$ cat src/rtl/multicycle_control.sv
// rtl/multicycle_control.sv - Moore control FSM for the multi-cycle MIPS datapath
// Control strobes are registered with the state; rst gates them to zero.
module multicycle_control #(
  parameter int CNT_W = 32
) (
  input  logic             clk,
  input  logic             rst,
  input  logic [5:0]       opcode,
  output logic             PCWrite,
  output logic             PCWriteCond,
  output logic             IorD,
  output logic             MemRead,
  output logic             MemWrite,
  output logic             MemtoReg,
  output logic             IRWrite,
  output logic [1:0]       PCSource,
  output logic [1:0]       ALUOp,
  output logic             ALUSrcA,
  output logic [1:0]       ALUSrcB,
  output logic             RegWrite,
  output logic             RegDst,
  output logic [3:0]       state,
  output logic             illegalOp,
  output logic [CNT_W-1:0] instrCount
);

  localparam logic [5:0] OP_RTYPE = 6'b000000;
  localparam logic [5:0] OP_LW    = 6'b100011;
  localparam logic [5:0] OP_SW    = 6'b101011;
  localparam logic [5:0] OP_BEQ   = 6'b000100;
  localparam logic [5:0] OP_J     = 6'b000010;
  localparam logic [5:0] OP_ADDI  = 6'b001000;

  typedef enum logic [3:0] {
    FETCH  = 4'd0,
    DECODE = 4'd1,
    MEMADR = 4'd2,
    MEMRD  = 4'd3,
    MEMWB  = 4'd4,
    MEMWR  = 4'd5,
    EXEC   = 4'd6,
    RDONE  = 4'd7,
    BRANCH = 4'd8,
    JUMP   = 4'd9,
    ADDIEX = 4'd10,
    ADDIWB = 4'd11
  } state_t;

  typedef struct packed {
    logic       pc_write;
    logic       pc_write_cond;
    logic       iord;
    logic       mem_read;
    logic       mem_write;
    logic       mem_to_reg;
    logic       ir_write;
    logic [1:0] pc_source;
    logic [1:0] alu_op;
    logic       alu_src_a;
    logic [1:0] alu_src_b;
    logic       reg_write;
    logic       reg_dst;
  } ctrl_t;

  state_t state_q;
  state_t state_nxt;
  ctrl_t  ctrl_q;
  logic   op_legal;
  logic   retire;

  function automatic ctrl_t ctrl_of(state_t s);
    ctrl_t c;
    c = '0;
    case (s)
      FETCH: begin
        c.mem_read  = 1'b1;
        c.ir_write  = 1'b1;
        c.alu_src_b = 2'b01;
        c.pc_write  = 1'b1;
      end
      DECODE: c.alu_src_b = 2'b11;
      MEMADR: begin
        c.alu_src_a = 1'b1;
        c.alu_src_b = 2'b10;
      end
      MEMRD: begin
        c.mem_read = 1'b1;
        c.iord     = 1'b1;
      end
      MEMWB: begin
        c.reg_write  = 1'b1;
        c.mem_to_reg = 1'b1;
      end
      MEMWR: begin
        c.mem_write = 1'b1;
        c.iord      = 1'b1;
      end
      EXEC: begin
        c.alu_src_a = 1'b1;
        c.alu_op    = 2'b10;
      end
      RDONE: begin
        c.reg_write = 1'b1;
        c.reg_dst   = 1'b1;
      end
      BRANCH: begin
        c.alu_src_a     = 1'b1;
        c.alu_op        = 2'b01;
        c.pc_write_cond = 1'b1;
        c.pc_source     = 2'b01;
      end
      JUMP: begin
        c.pc_write  = 1'b1;
        c.pc_source = 2'b10;
      end
      ADDIEX: begin
        c.alu_src_a = 1'b1;
        c.alu_src_b = 2'b10;
      end
      ADDIWB: c.reg_write = 1'b1;
      default: c = '0;
    endcase
    return c;
  endfunction

  assign op_legal = (opcode == OP_RTYPE) || (opcode == OP_LW) || (opcode == OP_SW) ||
                    (opcode == OP_BEQ) || (opcode == OP_J) || (opcode == OP_ADDI);

  assign retire = (state_q == MEMWB) || (state_q == MEMWR) || (state_q == RDONE) ||
                  (state_q == BRANCH) || (state_q == JUMP) || (state_q == ADDIWB);

  always_comb begin
    state_nxt = FETCH;
    case (state_q)
      FETCH: state_nxt = DECODE;
      DECODE: begin
        case (opcode)
          OP_LW, OP_SW: state_nxt = MEMADR;
          OP_RTYPE:     state_nxt = EXEC;
          OP_BEQ:       state_nxt = BRANCH;
          OP_J:         state_nxt = JUMP;
          OP_ADDI:      state_nxt = ADDIEX;
          default:      state_nxt = FETCH;
        endcase
      end
      // IR is not reloaded after FETCH, so opcode is still the same instruction here.
      MEMADR: state_nxt = (opcode == OP_LW) ? MEMRD : MEMWR;
      MEMRD:  state_nxt = MEMWB;
      EXEC:   state_nxt = RDONE;
      ADDIEX: state_nxt = ADDIWB;
      default: state_nxt = FETCH;
    endcase
  end

  always_ff @(posedge clk) begin
    if (rst) begin
      state_q    <= FETCH;
      ctrl_q     <= ctrl_of(FETCH);
      instrCount <= '0;
    end else begin
      state_q <= state_nxt;
      ctrl_q  <= ctrl_of(state_nxt);
      if (retire) begin
        instrCount <= instrCount + {{(CNT_W-1){1'b0}}, 1'b1};
      end
    end
  end

  // Reset masks every strobe immediately, including mid-instruction aborts.
  assign {PCWrite, PCWriteCond, IorD, MemRead, MemWrite, MemtoReg, IRWrite,
          PCSource, ALUOp, ALUSrcA, ALUSrcB, RegWrite, RegDst} = rst ? '0 : ctrl_q;

  assign state     = rst ? 4'd0 : state_q;
  assign illegalOp = !rst && (state_q == DECODE) && !op_legal;

endmodule

$ cat config.mk
export PLATFORM = asap7
export DESIGN_NAME = multicycle_control
export DESIGN_NICKNAME = d
export VERILOG_FILES = /design/src/rtl/multicycle_control.sv
export SDC_FILE = /design/constraint.sdc
export NUM_CORES = 1
export LEC_CHECK = 0
export BUFFER_PORTS_ARGS = -buffer_cell BUFx4_ASAP7_75t_R
export CAP_MARGIN = 20
export CORE_MARGIN = 0.75
export CORE_UTILIZATION = 60
export CORNER = WC
export CTS_CLUSTER_DIAMETER = 5
export DETAILED_ROUTE_END_ITERATION = 7
export GPL_TIMING_DRIVEN = 0
export PLACE_DENSITY = 0.91
export SETUP_SLACK_MARGIN = 15.0
export SLEW_MARGIN = 25
export SYNTH_ARGS = -nofsm -noshare
export SYNTH_HDL_FRONTEND = slang
export SYNTH_SLANG_ARGS = --single-unit
$ cat constraint.sdc
# times in ps, capacitances in fF
create_clock -name clk -period 660 [get_ports clk]
set_clock_uncertainty 10 [all_clocks]
set_input_delay 165 -clock clk [delete_from_list [all_inputs] [get_ports clk]]
set_output_delay 165 -clock clk [all_outputs]
set_load 1 [all_outputs]
==> results.yml <==
logic_synthesis:
  synthesis.area_per_instance_um2: 0.126
  postSynth.topFlopCell: "DFFHQNx1_ASAP7_75t_R"
  synth.largest_area_cell: "DFFHQNx1_ASAP7_75t_R"
  number_of_distinct_library_cells_after_synthesis: 31
  synth_top_cell_area_share: 0.379
  synth_xor_area_frac: 0.0681
  synth.cell_area_um2: 40.0
  synth_compound_gate_area_share: 0.115
  synth-seq-cells: 52
  yosys-top-cells-area: "DFFHQNx1_ASAP7_75t_R, XNOR2x2_ASAP7_75t_R, NOR2x1_ASAP7_75t_R"
  yosys-top-cells-count: "DFFHQNx1_ASAP7_75t_R, INVx1_ASAP7_75t_R, NOR2x1_ASAP7_75t_R, OR3x1_ASAP7_75t_R, AND2x2_ASAP7_75t_R"
  synth_comb_area_leader: "simple AND/OR/NAND/NOR gates"
  most_common_cell_in_the_netlist: "DFFHQNx1_ASAP7_75t_R"
  synth.net_count: 325
  synthesis.yosys.warnings: 1
  synthArstFlopShare: 0
  ys_seq_area_frac: 0.379
  synth_simple_gate_area_share: 0.360
  netlist_instances: 317
  synth-adder-area-share: 0.00328
timing:
  slew_viol_final: 0
  rsz0062_at_grt: "false"
  ratio_of_final_minimum_period_to_clock_period: 0.897
  timing.final.hold_violations: 0
  finalSetupViolCount: 0
  tns_ps: 0
  tightest_slew_ps: 136
  finalCriticalPeriod_ps: 592
  top_achievable_clock_speed_mhz: 1690
  slew_headroom: 0.573
global_route:
  grt_max_degree: 17
  grt_pass1_vias: 2758
  global_route.overflow_total: 0
  overall_routing_resource_usage: 0.0992
  grt_first_pass_wirelength_um: 1180
status:
  status: "finished, final reports clean"
power:
  share_seq_of_total_power: 0.591
  p_leak_nw: 750
  internal_power_mw: 0.0958
  power.net_switching_mw: 0.0295
  comb_power_share: 0.088
  netSwitchingFraction: 0.234
  clk_pwr_share: 0.321
  power.density_mw_per_mm2: 2580
  irDropWorstVdd_mv: 1.11
floorplanning:
  fp.coreArea_um2: 66.0
  rows: 30
  die-height_um: 9.67
  i_o_pin_count: 61
  die_area_um2: 93.5
  die_w_um: 9.67
  start_util: 0.606
finish:
  area_growth_from_synthesis_to_layout_pct: 21.9
  nets: 392
  ant_diodes: 0
  final_layout_size_suffix_gt1_frac: 0.397
  post-route-cell-area_um2: 48.8
cts:
  clk_latency_ps: 88
  cts.htree.levels: 2
  clock_transition_at_the_registers_of_the_reported_paths_ps: 77
  cts_buffer_depth: 2
  cts_tree: "done"
  clk_sinks: 52
  cts_made_buffers: 5
  cts-resized-gates: 0
  hold_buffers: 0
  cts_setup_buffers: 0
  clock-root-buffer: "BUFx2_ASAP7_75t_R"
worst_setup_path:
  startpoint_of_the_most_critical_register_to_register_path: "instrCount[10]"
  critical-path-max-stage-delay_ps: 118
  path_max_fanout: 10
  critPathLaunch: "state_q[0]"
  crit_chain: "BUFx2, NOR2x1, AND3x1, AND3x1, BUFx4"
  timing.critical_path.slowest_stage_cell: "DFFHQNx1_ASAP7_75t_R"
  critPathCaptureType: "output port"
  critPathRequiredTime_ps: 485
  setup.worst_path.class: "reg -> out"
  crit_path_start_kind: "flop"
  critPathArrivalTime_ps: 417
  critical_path_s_most_frequent_cell: "AND3x1_ASAP7_75t_R"
route:
  drt_first_iter_violations: 55
  firstDrtPassIters: 3
  detail_route.wirelength_um: 723
  detail_route.wl_per_cell_um: 1.62
  route.detailed.vias_per_inst: 6.65
  remaining_design_rule_violation_count: 0
  routed_vias: 2959
  final_antenna_violating_net_count: 0
placed_design:
  dp.final_hpwl_um: 565
  port_buffers: 60
  dpl_cell_area_um2: 47.9
  place_congestion: 0.550
worst_hold_path:
  hold_path.class: "reg -> reg"
  hold_path.startpoint: "instrCount[25]"
run:
  timing.max_cap.violations: 0
[final cells by class]
class	count	area [µm²]
inverters	42	1.87
repair buffers	60	6.12
clock buffers	7	0.773
fillers	361	17.3
flip-flops and latches	52	15.2
plain buffers	14	1.11
multi-input cells	209	21.9
clock inverters	1	0.102
well taps	60	1.75
[sequential cells by signal, indices dropped and copies added, names as in the netlist]
name,flops
instrCount,32
ctrl_q,16
state_q,4
[placed cells by master (no fill, tap or decap), drive strengths merged]
cell    count
AO21       11
OA21       10
BUF        81
NOR3        5
NAND3       1
AND5        7
OR2        12
AO22        1
XNOR2      17
AOI21       4
OR3        27
OR4        11
NOR2       31
AND2       22
OR5         9
NAND2       4
MAJ         1
DFFHQN     52
AND3       13
AO211       2
AND4        8
OA211       2
OAI21      10
INV        43
AOI211      1
[stage by stage]
stage           util  instances  total power, mW  setup WS [ps]  hold slack (ps)
2_1_floorplan      -        317           0.0846            167             73.7
3_3_place_gp   0.725        437           0.0884           80.6             79.5
3_5_place_dp   0.725        437           0.0886           78.1             82.3
4_1_cts        0.738        445            0.126           67.6             80.4
5_1_grt        0.738        445            0.129           48.3             85.4
6_report       0.738        445            0.126           67.9             80.1
[path summary, 6_finish.rpt]
kind                    endpoint  slack, ps  cells after the start
setup reg to reg  instrCount[31]        164                      6
setup / recovery       illegalOp         68                      5
hold / removal    instrCount[25]         80                      1
hold reg to reg   instrCount[25]         80                      1
[critical path, delay by kind of cell (launching register included)]
kind                   cells  cell delay (ps)
buffers and inverters      2              100
DFF                        1              118
and+or+nand+nor            3              112
[routing by layer]
| metal | global-route usage | vias to the layer above | routed length, µm |
|---|---|---|---|
| M2 | 0.218 | 1537 | 271 |
| M7 | 0 | - | 0 |
| M3 | 0.205 | 178 | 354 |
| M4 | 0.0309 | 36 | 74 |
| M5 | 0.0246 | 0 | 23 |
| M1 | - | 1208 | - |
| M6 | 0 | 0 | 0 |
[logic make-up (layout without fill, tap and decap cells)]
group / count (synthesis) / count (layout)
flops: 52 / 52
fa+ha+maj: 1 / 1
simple gates: 150 / 150
xor+xnor: 17 / 17
compound gates: 41 / 41
buf+inv: 56 / 124
[power by group through the flow]
stage	clock (mW)	combinational [mW]	sequential [mW]
2_1_floorplan	0	0.00718	0.0774
5_1_grt	0.0428	0.0116	0.0746
6_report	0.0405	0.0111	0.0744
4_1_cts	0.0407	0.0112	0.0744
3_5_place_dp	0	0.0111	0.0775
3_3_place_gp	0	0.0110	0.0775
Power figures use the tool's default switching activity.
